**config.mk**
```make
export PLATFORM = ihp-sg13g2
export DESIGN_NAME = hit_scheduler
export DESIGN_NICKNAME = d
export VERILOG_FILES = /design/src/rtl/fighter_pkg.sv /design/src/rtl/circle_contact.sv /design/src/rtl/hit_scheduler.sv
export SDC_FILE = /design/constraint.sdc
export NUM_CORES = 1
export LEC_CHECK = 0
export ABC_AREA = 1
export BUFFER_PORTS_ARGS = -buffer_cell sg13g2_buf_2
export CELL_PAD_IN_SITES_DETAIL_PLACEMENT = 2
export CELL_PAD_IN_SITES_GLOBAL_PLACEMENT = 2
export CORE_MARGIN = 17
export CORE_UTILIZATION = 31
export DETAILED_ROUTE_END_ITERATION = 10
export PLACE_DENSITY = 0.75
export SLEW_MARGIN = 40
export SYNTH_ARGS = -nofsm -noshare
export SYNTH_HDL_FRONTEND = slang
export SYNTH_SLANG_ARGS = --single-unit
```
**constraint.sdc**
```tcl
create_clock -name Clk -period 4.27 [get_ports Clk]
set_clock_uncertainty 0.1 [all_clocks]
set_input_delay 0.2135 -clock Clk [delete_from_list [all_inputs] [get_ports Clk]]
set_output_delay 0.2135 -clock Clk [all_outputs]
set_load 0.1 [all_outputs]
```
**src/rtl/fighter_pkg.sv**
```systemverilog
// Shared types and defaults for the fighter hit/damage logic.
// Provides the hit scheduler state encoding, player identifiers and
// default coordinate/damage widths used across the hit pipeline.
package fighter_pkg;

  localparam int unsigned NUM_SLOTS_DEF = 4;
  localparam int unsigned COORD_W_DEF   = 10;
  localparam int unsigned DMG_W_DEF     = 4;

  localparam logic PLAYER0 = 1'b0;
  localparam logic PLAYER1 = 1'b1;

  typedef enum logic [2:0] {
    IDLE   = 3'd0,
    SCAN   = 3'd1,
    EVAL   = 3'd2,
    REPORT = 3'd3,
    DONE   = 3'd4
  } hs_state_t;

endpackage

```
**src/rtl/circle_contact.sv**
```systemverilog
// Circular contact test between point a and point b with radius r.
// contact is registered: it reflects the inputs of the previous cycle.
// Ports:
//   Clk, Reset_n   clock, synchronous active-low reset
//   ax, ay         attack centre
//   bx, by         target centre
//   radius         coverage radius
//   contact        1 when (ax-bx)^2 + (ay-by)^2 <= radius^2
module circle_contact #(
  parameter int unsigned COORD_W = fighter_pkg::COORD_W_DEF
) (
  input  logic               Clk,
  input  logic               Reset_n,
  input  logic [COORD_W-1:0] ax,
  input  logic [COORD_W-1:0] ay,
  input  logic [COORD_W-1:0] bx,
  input  logic [COORD_W-1:0] by,
  input  logic [COORD_W-1:0] radius,
  output logic               contact
);

  localparam int unsigned DIFF_W = COORD_W + 1;
  localparam int unsigned SQ_W   = 2 * DIFF_W;
  localparam int unsigned SUM_W  = SQ_W + 1;
  localparam int unsigned R2_W   = 2 * COORD_W;

  logic signed [DIFF_W-1:0] w_dx;
  logic signed [DIFF_W-1:0] w_dy;
  logic signed [SQ_W-1:0]   w_dx_ext;
  logic signed [SQ_W-1:0]   w_dy_ext;
  logic signed [SQ_W-1:0]   w_dx_sq;
  logic signed [SQ_W-1:0]   w_dy_sq;
  logic [SUM_W-1:0]         w_dist2;
  logic [R2_W-1:0]          w_r2;
  logic                     r_contact;

  // Zero-extend before subtracting so coordinates straddling zero give a true signed delta.
  assign w_dx     = $signed({1'b0, ax}) - $signed({1'b0, bx});
  assign w_dy     = $signed({1'b0, ay}) - $signed({1'b0, by});
  assign w_dx_ext = SQ_W'(w_dx);
  assign w_dy_ext = SQ_W'(w_dy);
  assign w_dx_sq  = w_dx_ext * w_dx_ext;
  assign w_dy_sq  = w_dy_ext * w_dy_ext;
  assign w_dist2  = SUM_W'($unsigned(w_dx_sq)) + SUM_W'($unsigned(w_dy_sq));
  assign w_r2     = R2_W'(radius) * R2_W'(radius);

  // Boundary counts as contact.
  always_ff @(posedge Clk) begin
    if (!Reset_n) begin
      r_contact <= 1'b0;
    end else begin
      r_contact <= (w_dist2 <= SUM_W'(w_r2));
    end
  end

  assign contact = r_contact;

endmodule

```
**src/rtl/hit_scheduler.sv**
```systemverilog
// Per-frame hit scheduler: walks the attack slots once per frame, tests
// each live slot against the opposing player with a shared contact
// comparator and reports every contact over a valid/ready handshake,
// clearing the slot so an attack lands at most once.
// Ports:
//   Clk, Reset_n                  clock, synchronous active-low reset
//   frame_start                   starts a scan (from vsync)
//   slot_valid/x/y/radius/owner/damage   live attack slot table (packed)
//   p0_x, p0_y, p1_x, p1_y        player centres, frozen at frame_start
//   hit_valid/ready, hit_player, hit_damage, hit_slot   hit event channel
//   slot_clear                    one-hot pulse in the hit handshake cycle
//   busy, frame_done, overrun     scan status
module hit_scheduler
  import fighter_pkg::*;
#(
  parameter int unsigned NUM_SLOTS = NUM_SLOTS_DEF,
  parameter int unsigned COORD_W   = COORD_W_DEF,
  parameter int unsigned DMG_W     = DMG_W_DEF
) (
  input  logic                          Clk,
  input  logic                          Reset_n,
  input  logic                          frame_start,
  input  logic [NUM_SLOTS-1:0]          slot_valid,
  input  logic [NUM_SLOTS*COORD_W-1:0]  slot_x,
  input  logic [NUM_SLOTS*COORD_W-1:0]  slot_y,
  input  logic [NUM_SLOTS*COORD_W-1:0]  slot_radius,
  input  logic [NUM_SLOTS-1:0]          slot_owner,
  input  logic [NUM_SLOTS*DMG_W-1:0]    slot_damage,
  input  logic [COORD_W-1:0]            p0_x,
  input  logic [COORD_W-1:0]            p0_y,
  input  logic [COORD_W-1:0]            p1_x,
  input  logic [COORD_W-1:0]            p1_y,
  output logic                          hit_valid,
  input  logic                          hit_ready,
  output logic                          hit_player,
  output logic [DMG_W-1:0]              hit_damage,
  output logic [$clog2(NUM_SLOTS)-1:0]  hit_slot,
  output logic [NUM_SLOTS-1:0]          slot_clear,
  output logic                          busy,
  output logic                          frame_done,
  output logic                          overrun
);

  localparam int unsigned IDX_W = $clog2(NUM_SLOTS);
  localparam logic [IDX_W-1:0] LAST_IDX = IDX_W'(NUM_SLOTS - 1);

  hs_state_t          r_state;
  hs_state_t          w_state_next;
  logic [IDX_W-1:0]   r_idx;
  logic [IDX_W-1:0]   w_idx_next;
  logic               w_snap;
  logic               w_issue;
  logic               w_advance;

  logic [COORD_W-1:0] r_p0_x, r_p0_y, r_p1_x, r_p1_y;
  logic               r_hit_valid;
  logic               r_hit_player;
  logic [DMG_W-1:0]   r_hit_damage;
  logic [IDX_W-1:0]   r_hit_slot;
  logic               r_busy;
  logic               r_frame_done;

  logic [COORD_W-1:0] w_sx, w_sy, w_sr;
  logic               w_owner;
  logic [DMG_W-1:0]   w_sdmg;
  logic [COORD_W-1:0] w_tx, w_ty;
  logic               w_contact;

  // Live slot selected by the scan index.
  assign w_sx    = slot_x[r_idx*COORD_W +: COORD_W];
  assign w_sy    = slot_y[r_idx*COORD_W +: COORD_W];
  assign w_sr    = slot_radius[r_idx*COORD_W +: COORD_W];
  assign w_owner = slot_owner[r_idx];
  assign w_sdmg  = slot_damage[r_idx*DMG_W +: DMG_W];

  // Target is the player who does not own the attack.
  assign w_tx = (w_owner == PLAYER0) ? r_p1_x : r_p0_x;
  assign w_ty = (w_owner == PLAYER0) ? r_p1_y : r_p0_y;

  // The comparator's input stage captures the issued slot at the SCAN edge,
  // so its result is valid exactly in the EVAL cycle.
  circle_contact #(
    .COORD_W (COORD_W)
  ) u_contact (
    .Clk     (Clk),
    .Reset_n (Reset_n),
    .ax      (w_sx),
    .ay      (w_sy),
    .bx      (w_tx),
    .by      (w_ty),
    .radius  (w_sr),
    .contact (w_contact)
  );

  // Next-state logic.
  always_comb begin
    w_state_next = r_state;
    w_idx_next   = r_idx;
    w_snap       = 1'b0;
    w_issue      = 1'b0;
    w_advance    = 1'b0;

    case (r_state)
      IDLE: begin
        if (frame_start) begin
          w_snap       = 1'b1;
          w_idx_next   = '0;
          w_state_next = SCAN;
        end
      end
      SCAN: begin
        if (slot_valid[r_idx]) begin
          w_issue      = 1'b1;
          w_state_next = EVAL;
        end else begin
          w_advance = 1'b1;
        end
      end
      EVAL: begin
        if (w_contact) begin
          w_state_next = REPORT;
        end else begin
          w_advance = 1'b1;
        end
      end
      REPORT: begin
        if (hit_ready) begin
          w_advance = 1'b1;
        end
      end
      DONE: begin
        w_state_next = IDLE;
      end
      default: begin
        w_state_next = IDLE;
      end
    endcase

    // No wrap-around: the last slot always ends the frame.
    if (w_advance) begin
      if (r_idx == LAST_IDX) begin
        w_state_next = DONE;
      end else begin
        w_idx_next   = IDX_W'(r_idx + 1'b1);
        w_state_next = SCAN;
      end
    end
  end

  // State, snapshot and registered outputs.
  always_ff @(posedge Clk) begin
    if (!Reset_n) begin
      r_state      <= IDLE;
      r_idx        <= '0;
      r_p0_x       <= '0;
      r_p0_y       <= '0;
      r_p1_x       <= '0;
      r_p1_y       <= '0;
      r_hit_valid  <= 1'b0;
      r_hit_player <= 1'b0;
      r_hit_damage <= '0;
      r_hit_slot   <= '0;
      r_busy       <= 1'b0;
      r_frame_done <= 1'b0;
    end else begin
      r_state <= w_state_next;
      r_idx   <= w_idx_next;
      if (w_snap) begin
        r_p0_x <= p0_x;
        r_p0_y <= p0_y;
        r_p1_x <= p1_x;
        r_p1_y <= p1_y;
      end
      if (w_issue) begin
        r_hit_player <= (w_owner == PLAYER0) ? PLAYER1 : PLAYER0;
        r_hit_damage <= w_sdmg;
        r_hit_slot   <= r_idx;
      end
      r_hit_valid  <= (w_state_next == REPORT);
      r_busy       <= (w_state_next == SCAN) || (w_state_next == EVAL) ||
                      (w_state_next == REPORT);
      r_frame_done <= (w_state_next == DONE);
    end
  end

  // Clear must coincide with the handshake, so it follows hit_ready directly;
  // gating with Reset_n keeps an aborted report from clearing its slot.
  always_comb begin
    slot_clear = '0;
    if (Reset_n && (r_state == REPORT) && hit_ready) begin
      slot_clear[r_idx] = 1'b1;
    end
  end

  assign overrun    = Reset_n && frame_start && (r_state != IDLE);
  assign hit_valid  = r_hit_valid;
  assign hit_player = r_hit_player;
  assign hit_damage = r_hit_damage;
  assign hit_slot   = r_hit_slot;
  assign busy       = r_busy;
  assign frame_done = r_frame_done;

endmodule

```
==> metrics.cfg, run 1 <==
[yosys]
synthesis.area_sq_um = 29510
synth_cell_types = 35
synthTopCellsByArea = nand2_1 (14%), xnor2_1 (12%), dfrbpq_1 (9.1%)
synthCells = 2971
syn_area_per_cell_sq_um = 9.934
yosysSeqAreaShare_pct = 9.130
synth_largest_area_cell = nand2_1
yosysWarnings = 1
synth_top_area_share_pct = 13.90
synth_ff_type = dfrbpq_1
synth-seq-cells = 55

[placement]
portBuffers = 202
place_hpwl_mm = 103.7
gp_congestion = 0.5937

[status]
tool.error = [ERROR DPL-0033] detailed placement checks failed during check placement.
haltStage = clock tree synthesis
outcome = did not finish

[clocking]
ctsHoldBuffers = 0
clockBufferDepth = 2
numClockSinks = 55
cts_root_buf = buf_16
cts-buffers-inserted = 9
cts_setup_buffers = 193
cts_max_level = 3
cts_resized = 122

[floorplan]
ios = 203
start_util_pct = 31.28
die_h_microns = 342.6
die_w_microns = 342.6
rows = 81

cells in the mapped netlist, types with 4 or more instances:
master,number
inv_1,371
xor2_1,151
buf_4,13
nor2b_1,64
and2_1,31
nand2b_1,71
nand4_1,4
buf_16,4
a21oi_1,225
nor2_1,310
buf_1,49
nor2_2,50
buf_8,12
a21oi_2,16
and3_1,11
dfrbpq_1,55
or2_1,11
buf_2,16
nand2b_2,15
nand3b_1,8
a221oi_1,10
nand3_1,247
xnor2_1,247
inv_2,24
a21o_1,15
nand2_1,565
nand2_2,146
o21ai_1,139
nor3_1,13
inv_4,6
a22oi_1,64
per-stage QoR:
stage | setup slack (ns) | util, % | cell area (sq um) | cells
detailed placement | -1.559 | 41.73 | 39370 | 4277
global placement | -0.8280 | 41.73 | 39370 | 4277
floorplan | -0.2148 | - | 29930 | 3025
cells by family after synthesis:
kind of cell	synth area share [%]
and+or+nand+nor	44.05
buffers and inverters	11.75
AOI/OAI and AO/OA	15.47
xor gates and xnor gates	19.58
DFF	9.130
other	0.02459
==> run 2, diff against run 1 <==
Settings changed: CELL_PAD_IN_SITES_DETAIL_PLACEMENT 2 to default, CELL_PAD_IN_SITES_GLOBAL_PLACEMENT 2 to default, CORE_UTILIZATION 31 to 20, PLACE_DENSITY 0.75 to default, PLACE_DENSITY_LB_ADDON from default to 0.15.
Clock period 4.27 ns to 5.6 ns, I/O delays scaled along.
==> run 2 against run 1 <==
Effect of this change:
- the run now ends clean
- synthesized cell count is the same
- synthesized area is the same
==> metrics.cfg, run 2 <==
[timing]
tightest_slew_ns = 0.4069
fin_tns_setup_ns = 0
slew_headroom_pct = 83.77
drv_fanout = 0
finalMaxSlewViolations = 0
grt_setup_unrepaired = true
fin_crit_sh_pct = 92.99
min_period_ns = 5.207
setup_viol = 0
finalHoldViolCount = 0
holdWs_ns = 0.1728
fmax_mhz = 192.0

[critical_path]
reg2reg_slack_ns = 0.39
endpoint_kind = flip-flop
path_common_cell = nand2_2
slowest_delay_ns = 0.24
crit_fanout = 7
cp_data_arrival_time_ns = 5.16
crit_required_ns = 5.56
critPathLaunchType = flip-flop
critPathLaunch = r_idx[1]$_SDFF_PN0_
slowest_stage = dfrbpq_2
reg2reg_from = r_idx[1]$_SDFF_PN0_
crit_type = reg2reg

[yosys]
synth_top_area_share_pct = 13.90  ; unchanged
synthCells = 2971  ; unchanged
yosysWarnings = 1  ; unchanged
syn_area_per_cell_sq_um = 9.934  ; unchanged
yosysMostFrequentCell = nand2_1  ; unchanged
synth_cell_types = 35  ; unchanged
synthesis.area_sq_um = 29510  ; unchanged
yosys-top-cells-count = nand2_1 (565), inv_1 (371), nor2_1 (310)  ; unchanged
yosysSeqAreaShare_pct = 9.130  ; unchanged
synth-seq-cells = 55  ; unchanged
synth_largest_area_cell = nand2_1  ; unchanged
synth_ff_type = dfrbpq_1  ; unchanged
synthTopCellsByArea = nand2_1 (14%), xnor2_1 (12%), dfrbpq_1 (9.1%)  ; unchanged

[clocking]
cts_root_buf = buf_16  ; unchanged
cts_tree = done
clkTransAtPathRegs_ns = 0.03
numClockSinks = 55  ; unchanged
cts-buffers-inserted = 9  ; unchanged
cts_max_level = 3  ; unchanged
clockBufferDepth = 2  ; unchanged
clock_latency_ns = 0.18

[floorplan]
start_util_pct = 20.16  ; was 31.28%
dieArea_sq_um = 174800
die_w_microns = 418.1  ; was 342.6 microns
ios = 203  ; unchanged
die_h_microns = 418.1  ; was 342.6 microns
rows = 101  ; was 81
coreArea_sq_um = 146400
n_tap_cell = 0

[layout]
area_growth_pct = 13.96
final_layout_size_suffix_gt1_share_pct = 17.58
layout_common_cells = nand2_1 (531), inv_1 (369), nor2_1 (297), xnor2_1 (247), nand3_1 (247)
fin_area_sq_um = 33630
nNetsFinal = 3602
layout_commonest_cell = nand2_1
antennaDiodeCount = 0
final_util_pct = 22.97

[drt]
drt_pass1_iterations = 5
wl_metal2_mm = 40.93
wl_per_cell_microns = 22.73
wl_metal4_microns = 853
vias = 18283
wl_metal3_mm = 35.78
detail_route.iter0.violations = 593
drt-total-wl_mm = 77.56
viasPerCell = 5.357
postRouteAntennaNets = 0
drc = 0

[run]
cap_viol_max_count = 0

[worst_hold_path]
hp-class = in2reg
hp-start = p0_x[5]

[placement]
portBuffers = 202  ; unchanged
gp_congestion = 0.5889  ; was 0.5937
dpl_cell_area_sq_um = 31880  ; was 39370 sq um
place_hpwl_mm = 68.99  ; was 103.7 mm

[global_route]
grt_pass1_vias = 18817
grt_max_degree = 9
grt_util_all_layers_pct = 5.587
grt_first_pass_wirelength_mm = 118.2
grt_antenna_before_repair = 0
grt_overflow = 0

[status]
outcome = complete, no violations  ; was did not finish

==> run 2: cell counts after synthesis <==
No cell type changed its count.
==> run 2: per-layer routing <==
metal / vias up / global-route usage, % / share of wire (%)
Metal1: 10195 / - / -
Metal2: 7961 / 12.94 / 53
Metal3: 127 / 9.683 / 46
Metal4: 0 / 0.01900 / 1.1
Metal5: - / 0 / 0
==> run 2: metrics by stage <==
step	worst slack, ns	cells
2_1_floorplan	1.106	3025
3_3_place_gp	0.1563	3289
3_5_place_dp	0.1175	3289
4_1_cts	0.09332	3299
5_1_grt	-0.1275	3413
6_report	0.3925	3413
==> run 2: worst paths after layout <==
| check | to | depth (start not counted) |
|---|---|---|
| max reg2reg | u_contact.contact$_SDFF_PN0_ | 54 |
| min | r_p0_x[5]$_SDFFE_PN0P_ | 3 |
| max | u_contact.contact$_SDFF_PN0_ | 54 |
| min reg2reg | r_p1_x[9]$_SDFFE_PN0P_ | 2 |
==> run 2: logic make-up after synthesis <==
family | after synthesis | share of synthesized area (%)
AND/OR/NAND/NOR | 1550 | 44.05
buffers and inverters | 498 | 11.75
AO/OA/AOI/OAI | 469 | 15.47
XOR/XNOR | 398 | 19.58
flip-flops | 55 | 9.130
other | 1 | 0.02459
==> run 2: area by class of cell <==
cell class,instances,area (sq um)
Multi-Input combinational cell,2417,23610
Fill cell,10907,112800
Sequential cell,55,2698
Clock buffer,9,408.2
Clock inverter,1,5.443
Inverter,404,2330
Timing Repair Buffer,472,4184
Tie cell,55,399.2
==> run 2: critical path: cells and delay by family, from the launching register on <==
family                 cells  cell delay (ns)
AND/OR/NAND/NOR           37             2.88
buffers and inverters     10             0.92
AO/OA/AOI/OAI              4             0.48
XOR/XNOR                   3             0.41
flip-flops                 1             0.24
==> run 2: what timing repair did <==
action	4_1_cts	5_1_grt
gates resized for setup	0	102
setup endpoints to repair	0	1
setup buffers	0	115
hold buffers	0	0
Power of run 2 is not shown: default switching activity piles up to over one toggle a cycle in this logic, so the estimate is an artifact.
==> run 3, diff against run 2 <==
Settings changed: GPL_TIMING_DRIVEN from default to 0.
==> run 3 against run 2 <==
Effect of this change:
- via count up 3.7%
- fmax is 4.6% lower
- sequential share of layout area down 0.38 points
- setup slack got worse by 0.25 ns
- global-route usage is 0.60 points higher
- critical path depth stayed put
- sequential cell count is the same
- hold slack got worse by 0.0043 ns
- final area up 5.0%
- highest routed layer unchanged
==> metrics.cfg, run 3 (synthesis gave the netlist of run 2 again) <==
[drt]
drt-total-wl_mm = 86.18  ; was 77.56 mm
postRouteAntennaNets = 0  ; unchanged
drt_pass1_iterations = 5  ; unchanged
detail_route.iter0.violations = 700  ; was 593
drc = 0  ; unchanged
vias = 18968  ; was 18283
viasPerCell = 5.355  ; was 5.357
wl_metal4_mm = 1.302  ; was 853 microns
wl_per_cell_microns = 24.33  ; was 22.73 microns
wl_metal2_mm = 46.76  ; was 40.93 mm
wl_metal3_mm = 38.12  ; was 35.78 mm

[floorplan]
dieArea_sq_um = 174800  ; unchanged
die_h_microns = 418.1  ; unchanged
n_tap_cell = 0  ; unchanged
rows = 101  ; unchanged
ios = 203  ; unchanged
start_util_pct = 20.16  ; unchanged
coreArea_sq_um = 146400  ; unchanged
die_w_microns = 418.1  ; unchanged

[timing]
drv_fanout = 0  ; unchanged
finalMaxSlewViolations = 0  ; unchanged
setup_viol = 0  ; unchanged
fin_crit_sh_pct = 97.49  ; was 92.99%
tightest_slew_ns = 0.3795  ; was 0.4069 ns
fin_tns_setup_ns = 0  ; unchanged
grt_setup_unrepaired = true  ; unchanged
min_period_ns = 5.459  ; was 5.207 ns
finalHoldViolCount = 0  ; unchanged
slew_headroom_pct = 84.87  ; was 83.77%
fmax_mhz = 183.2  ; was 192.0 MHz

[layout]
layoutNonFillerInstCount = 3542  ; was 3413
nNetsFinal = 3731  ; was 3602
layout_common_cells = nand2_1 (532), inv_1 (364), buf_1 (284), nor2_1 (282)  ; was nand2_1 (531), inv_1 (369), nor2_1 (297), xnor2_1 (247), nand3_1 (247)
n_fill_cell = 10878  ; was 10907
final_layout_size_suffix_gt1_share_pct = 19.25  ; was 17.58%
fin_area_sq_um = 35320  ; was 33630 sq um
area_growth_pct = 19.67  ; was 13.96%
antennaDiodeCount = 0  ; unchanged
layout_commonest_cell = nand2_1  ; unchanged

[critical_path]
crit_required_ns = 5.53  ; was 5.56 ns
crit_type = reg2reg  ; unchanged
endpoint_kind = flip-flop  ; unchanged
slowest_delay_ns = 0.20  ; was 0.24 ns
path_common_cell = nand2_2  ; unchanged
cp_data_arrival_time_ns = 5.39  ; was 5.16 ns
critPathLaunchType = flip-flop  ; unchanged
crit_fanout = 8  ; was 7
slowest_stage = dfrbpq_2  ; unchanged

[placement]
dpl_cell_area_sq_um = 32210  ; was 31880 sq um
portBuffers = 202  ; unchanged
place_hpwl_mm = 74.96  ; was 68.99 mm
dp_cells = 3292  ; was 3289
gp_congestion = 0.5807  ; was 0.5889

[clocking]
cts_max_level = 3  ; unchanged
clock_latency_ns = 0.17  ; was 0.18 ns
cts_root_buf = buf_16  ; unchanged
ctsHoldBuffers = 0  ; unchanged
cts-buffers-inserted = 9  ; unchanged
clockBufferDepth = 2  ; unchanged
cts_tree = done  ; unchanged
numClockSinks = 55  ; unchanged
clkTransAtPathRegs_ns = 0.03  ; about the same

[global_route]
grt_antenna_before_repair = 3  ; was 0
grt_max_degree = 9  ; unchanged
grt_pass1_vias = 19465  ; was 18817
grt_util_all_layers_pct = 6.190  ; was 5.587%
grt_first_pass_wirelength_mm = 128.0  ; was 118.2 mm
grt_overflow = 0  ; unchanged

[run]
cap_viol_max_count = 0  ; unchanged

[status]
outcome = complete, no violations  ; unchanged

[worst_hold_path]
hp-class = in2reg  ; unchanged

[run 3: metal layers]
metal | track usage, % | vias to the layer above | part of all wire, %
Metal2 | 14.85 | 8320 | 54
Metal4 | 0.1188 | 0 | 1.5
Metal1 | - | 10477 | -
Metal5 | 0 | - | 0
Metal3 | 10.24 | 171 | 44
[run 3: what timing repair did]
| item | 4_1_cts | 5_1_grt |
|---|---|---|
| cloned | 0 | 0 |
| resized for setup | 124 | 84 |
| pin swaps | 96 | 142 |
| setup endpoints to repair | 1 | 1 |
| setup buffers | 152 | 93 |
[run 3: path summary, 6_finish.rpt]
path / start / endpoint / slack [ns] / cells past startpoint
worst max-delay path: r_idx[1]$_SDFF_PN0_ / u_contact.contact$_SDFF_PN0_ / 0.14 / 54
worst min-delay path: p0_x[9] / r_p0_x[9]$_SDFFE_PN0P_ / 0.17 / 3
worst max register to register: r_idx[1]$_SDFF_PN0_ / u_contact.contact$_SDFF_PN0_ / 0.14 / 54
worst min register to register: r_p1_y[7]$_SDFFE_PN0P_ / r_p1_y[7]$_SDFFE_PN0P_ / 0.19 / 2
[run 3: cell type report]
cell class	count	area (sq um)	share of cell area (%)
multi-input cells	2417	23680	67.04
repair buffers	512	4645	13.15
flip-flops and latches	55	2698	7.639
inverters	404	2344	6.637
plain buffers	89	1141	3.231
clock buffers	9	408.2	1.156
tie cells	55	399.2	1.130
clock inverters	1	5.443	0.01541
[run 3: worst max-delay path: cells and delay by family, from the launching register on]
family,cells,cell delay (ns)
buf+inv,13,1.00
simple gates,26,1.90
compound gates,3,0.36
flops,1,0.20
xor+xnor,12,1.76
[run 3: metrics by stage]
step | hold slack, ns | setup slack [ns] | util [%]
3_3_place_gp | 0.1831 | -0.2306 | 21.68
6_report | 0.1685 | 0.1408 | 24.12
3_5_place_dp | 0.1857 | -1.310 | 22.00
2_1_floorplan | 0.1694 | 1.106 | -
5_1_grt | 0.1428 | -0.3869 | 24.12
4_1_cts | 0.1312 | 0.0006133 | 23.41
Power of run 3 is left out for the same reason.
==> run 4, diff against run 3 <==
Settings changed: CORE_ASPECT_RATIO from default to 0.6, CORE_UTILIZATION 20 to 64.
==> run 4 against run 3 <==
Effect of this change:
- core utilization increased by 53 points
- register-to-register slack worse by 0.42 ns
- global-route usage up 10 points
- cell count is 1.7% lower
- hold slack got worse by 0.0071 ns
- final area is 2.3% lower
- via count up 12%
- the flow now finishes with violations (negative setup slack)
- highest routed layer is now Metal5
- sequential share of layout area increased by 0.18 points
- fmax shrank 7.1%
==> metrics.cfg, run 4 (synthesis gave the netlist of run 2 again) <==
[status]
outcome = finished, violations left  ; was complete, no violations
violations = negative setup slack

[critical_path]
cp_data_arrival_time_ns = 5.83  ; was 5.39 ns
worst_path_dominant_cell_family = simple AND/OR/NAND/NOR gates  ; unchanged
slowest_stage = dfrbpq_2  ; unchanged
path_buf_inv = 14  ; was 13
slowest_delay_ns = 0.20  ; about the same
crit_required_ns = 5.55  ; was 5.53 ns
crit_fanout = 8  ; unchanged
reg2reg_slack_ns = -0.28  ; was 0.14 ns
crit_type = reg2reg  ; unchanged
critPathLaunchType = flip-flop  ; unchanged
path_common_cell = nand2_2  ; unchanged
endpoint_kind = flip-flop  ; unchanged

[layout]
layoutNonFillerInstCount = 3481  ; was 3542
nNetsFinal = 3670  ; was 3731
layout_commonest_cell = nand2_1  ; unchanged
fin_area_sq_um = 34500  ; was 35320 sq um
area_growth_pct = 16.90  ; was 19.67%
final_layout_size_suffix_gt1_share_pct = 19.05  ; was 19.25%
layout_common_cells = nand2_1 (526), inv_1 (368), nor2_1 (292), xnor2_1 (247), nand3_1 (247)  ; was nand2_1 (532), inv_1 (364), buf_1 (284), nor2_1 (282)
antennaDiodeCount = 0  ; unchanged

[timing]
setup_viol = 1  ; was 0
fin_tns_setup_ns = -0.2775  ; was 0 ns
grt_setup_unrepaired = true  ; unchanged
fmax_mhz = 170.1  ; was 183.2 MHz
finalHoldViolCount = 0  ; unchanged
min_period_ns = 5.877  ; was 5.459 ns
drv_fanout = 0  ; unchanged
fin_crit_sh_pct = 105.0  ; was 97.49%
finalMaxSlewViolations = 0  ; unchanged
tightest_slew_ns = 0.3686  ; was 0.3795 ns
fin_ws_ns = -0.2775  ; was 0.1408 ns
slew_headroom_pct = 85.30  ; was 84.87%

[clocking]
cts_max_level = 3  ; unchanged
ctsHoldBuffers = 0  ; unchanged
numClockSinks = 55  ; unchanged
cts_tree = done  ; unchanged
cts_root_buf = buf_8  ; was buf_16
clkTransAtPathRegs_ns = 0.04  ; was 0.03 ns
clockBufferDepth = 2  ; unchanged
cts-buffers-inserted = 9  ; unchanged
clock_latency_ns = 0.19  ; was 0.17 ns

[placement]
dpl_cell_area_sq_um = 32210  ; unchanged
place_hpwl_mm = 69.77  ; was 74.96 mm
dp_cells = 3292  ; unchanged
gp_congestion = 0.6003  ; was 0.5807
portBuffers = 202  ; unchanged

[drt]
wl_metal3_mm = 38.62  ; was 38.12 mm
detail_route.iter0.violations = 1688  ; was 700
vias = 21152  ; was 18968
maxUsedRoutingLayer = Metal5  ; was Metal4
drt_pass1_iterations = 7  ; was 5
drc = 0  ; unchanged
viasPerCell = 6.076  ; was 5.355
wl_metal4_mm = 7.270  ; was 1.302 mm
wl_per_cell_microns = 24.32  ; was 24.33 microns
postRouteAntennaNets = 0  ; unchanged
wl_metal2_mm = 36.97  ; was 46.76 mm
drt-total-wl_mm = 84.67  ; was 86.18 mm

[floorplan]
die_h_microns = 200.3  ; was 418.1 microns
start_util_pct = 65.67  ; was 20.16%
dieArea_sq_um = 62350  ; was 174800 sq um
n_tap_cell = 0  ; unchanged
ios = 203  ; unchanged
die_w_microns = 311.2  ; was 418.1 microns
rows = 43  ; was 101
coreArea_sq_um = 44940  ; was 146400 sq um

[global_route]
grt_pass1_vias = 19301  ; was 19465
grt_max_degree = 9  ; unchanged
grt_util_all_layers_pct = 16.64  ; was 6.190%
grt_overflow = 0  ; unchanged
grt_antenna_before_repair = 0  ; was 3
grt_first_pass_wirelength_mm = 124.3  ; was 128.0 mm

[run]
cap_viol_max_count = 0  ; unchanged

[worst_hold_path]
hp-class = in2reg  ; unchanged

run 4: cell types whose count changed in the layout (fill, tap and decap cells not counted), sizes merged:
| cell | delta |
|---|---|
| buf | -61 |
run 4: stage by stage:
stage | setup slack, ns | hold WS [ns] | util [%]
6_report | -0.2775 | 0.1614 | 76.77
5_1_grt | -0.5669 | 0.1432 | 76.77
4_1_cts | 0.005075 | 0.1416 | 74.29
3_5_place_dp | -1.534 | 0.1828 | 71.67
3_3_place_gp | 0.2193 | 0.1816 | 70.62
2_1_floorplan | 1.106 | 0.1694 | -
run 4: what timing repair did:
action | CTS | global route
setup buffers | 84 | 100
endpoints found under the setup margin | 1 | 1
pin swaps | 59 | 136
resized for setup | 83 | 98
run 4: worst paths after layout:
| path | from | to | cells after the start |
|---|---|---|---|
| setup / recovery | r_idx[0]$_SDFF_PN0_ | u_contact.contact$_SDFF_PN0_ | 55 |
| hold / removal | p1_x[4] | r_p1_x[4]$_SDFFE_PN0P_ | 3 |
| setup reg to reg | r_idx[0]$_SDFF_PN0_ | u_contact.contact$_SDFF_PN0_ | 55 |
| hold reg to reg | r_p1_y[8]$_SDFFE_PN0P_ | r_p1_y[8]$_SDFFE_PN0P_ | 2 |
run 4: layout make-up:
class	count	area, sq um
multi-input cells	2417	23660
fillers	2206	10440
repair buffers	449	4017
flip-flops and latches	55	2698
inverters	404	2332
plain buffers	91	1178
tie cells	55	399.2
clock buffers	9	212.3
clock inverters	1	5.443
run 4: worst register-to-register path: cells and delay by family (launching register included):
family,cells,stage delay (ns)
and+or+nand+nor,27,2.12
AOI/OAI and AO/OA,4,0.57
xor gates and xnor gates,10,1.54
DFF,1,0.20
buffers and inverters,14,1.22
run 4: metal layers:
layer / vias to the layer above / track usage, %
Metal5: - / 1.007
Metal4: 104 / 0.4574
Metal3: 1354 / 28.61
Metal2: 9338 / 37.37
Metal1: 10356 / -
Power of run 4 is left out for the same reason.
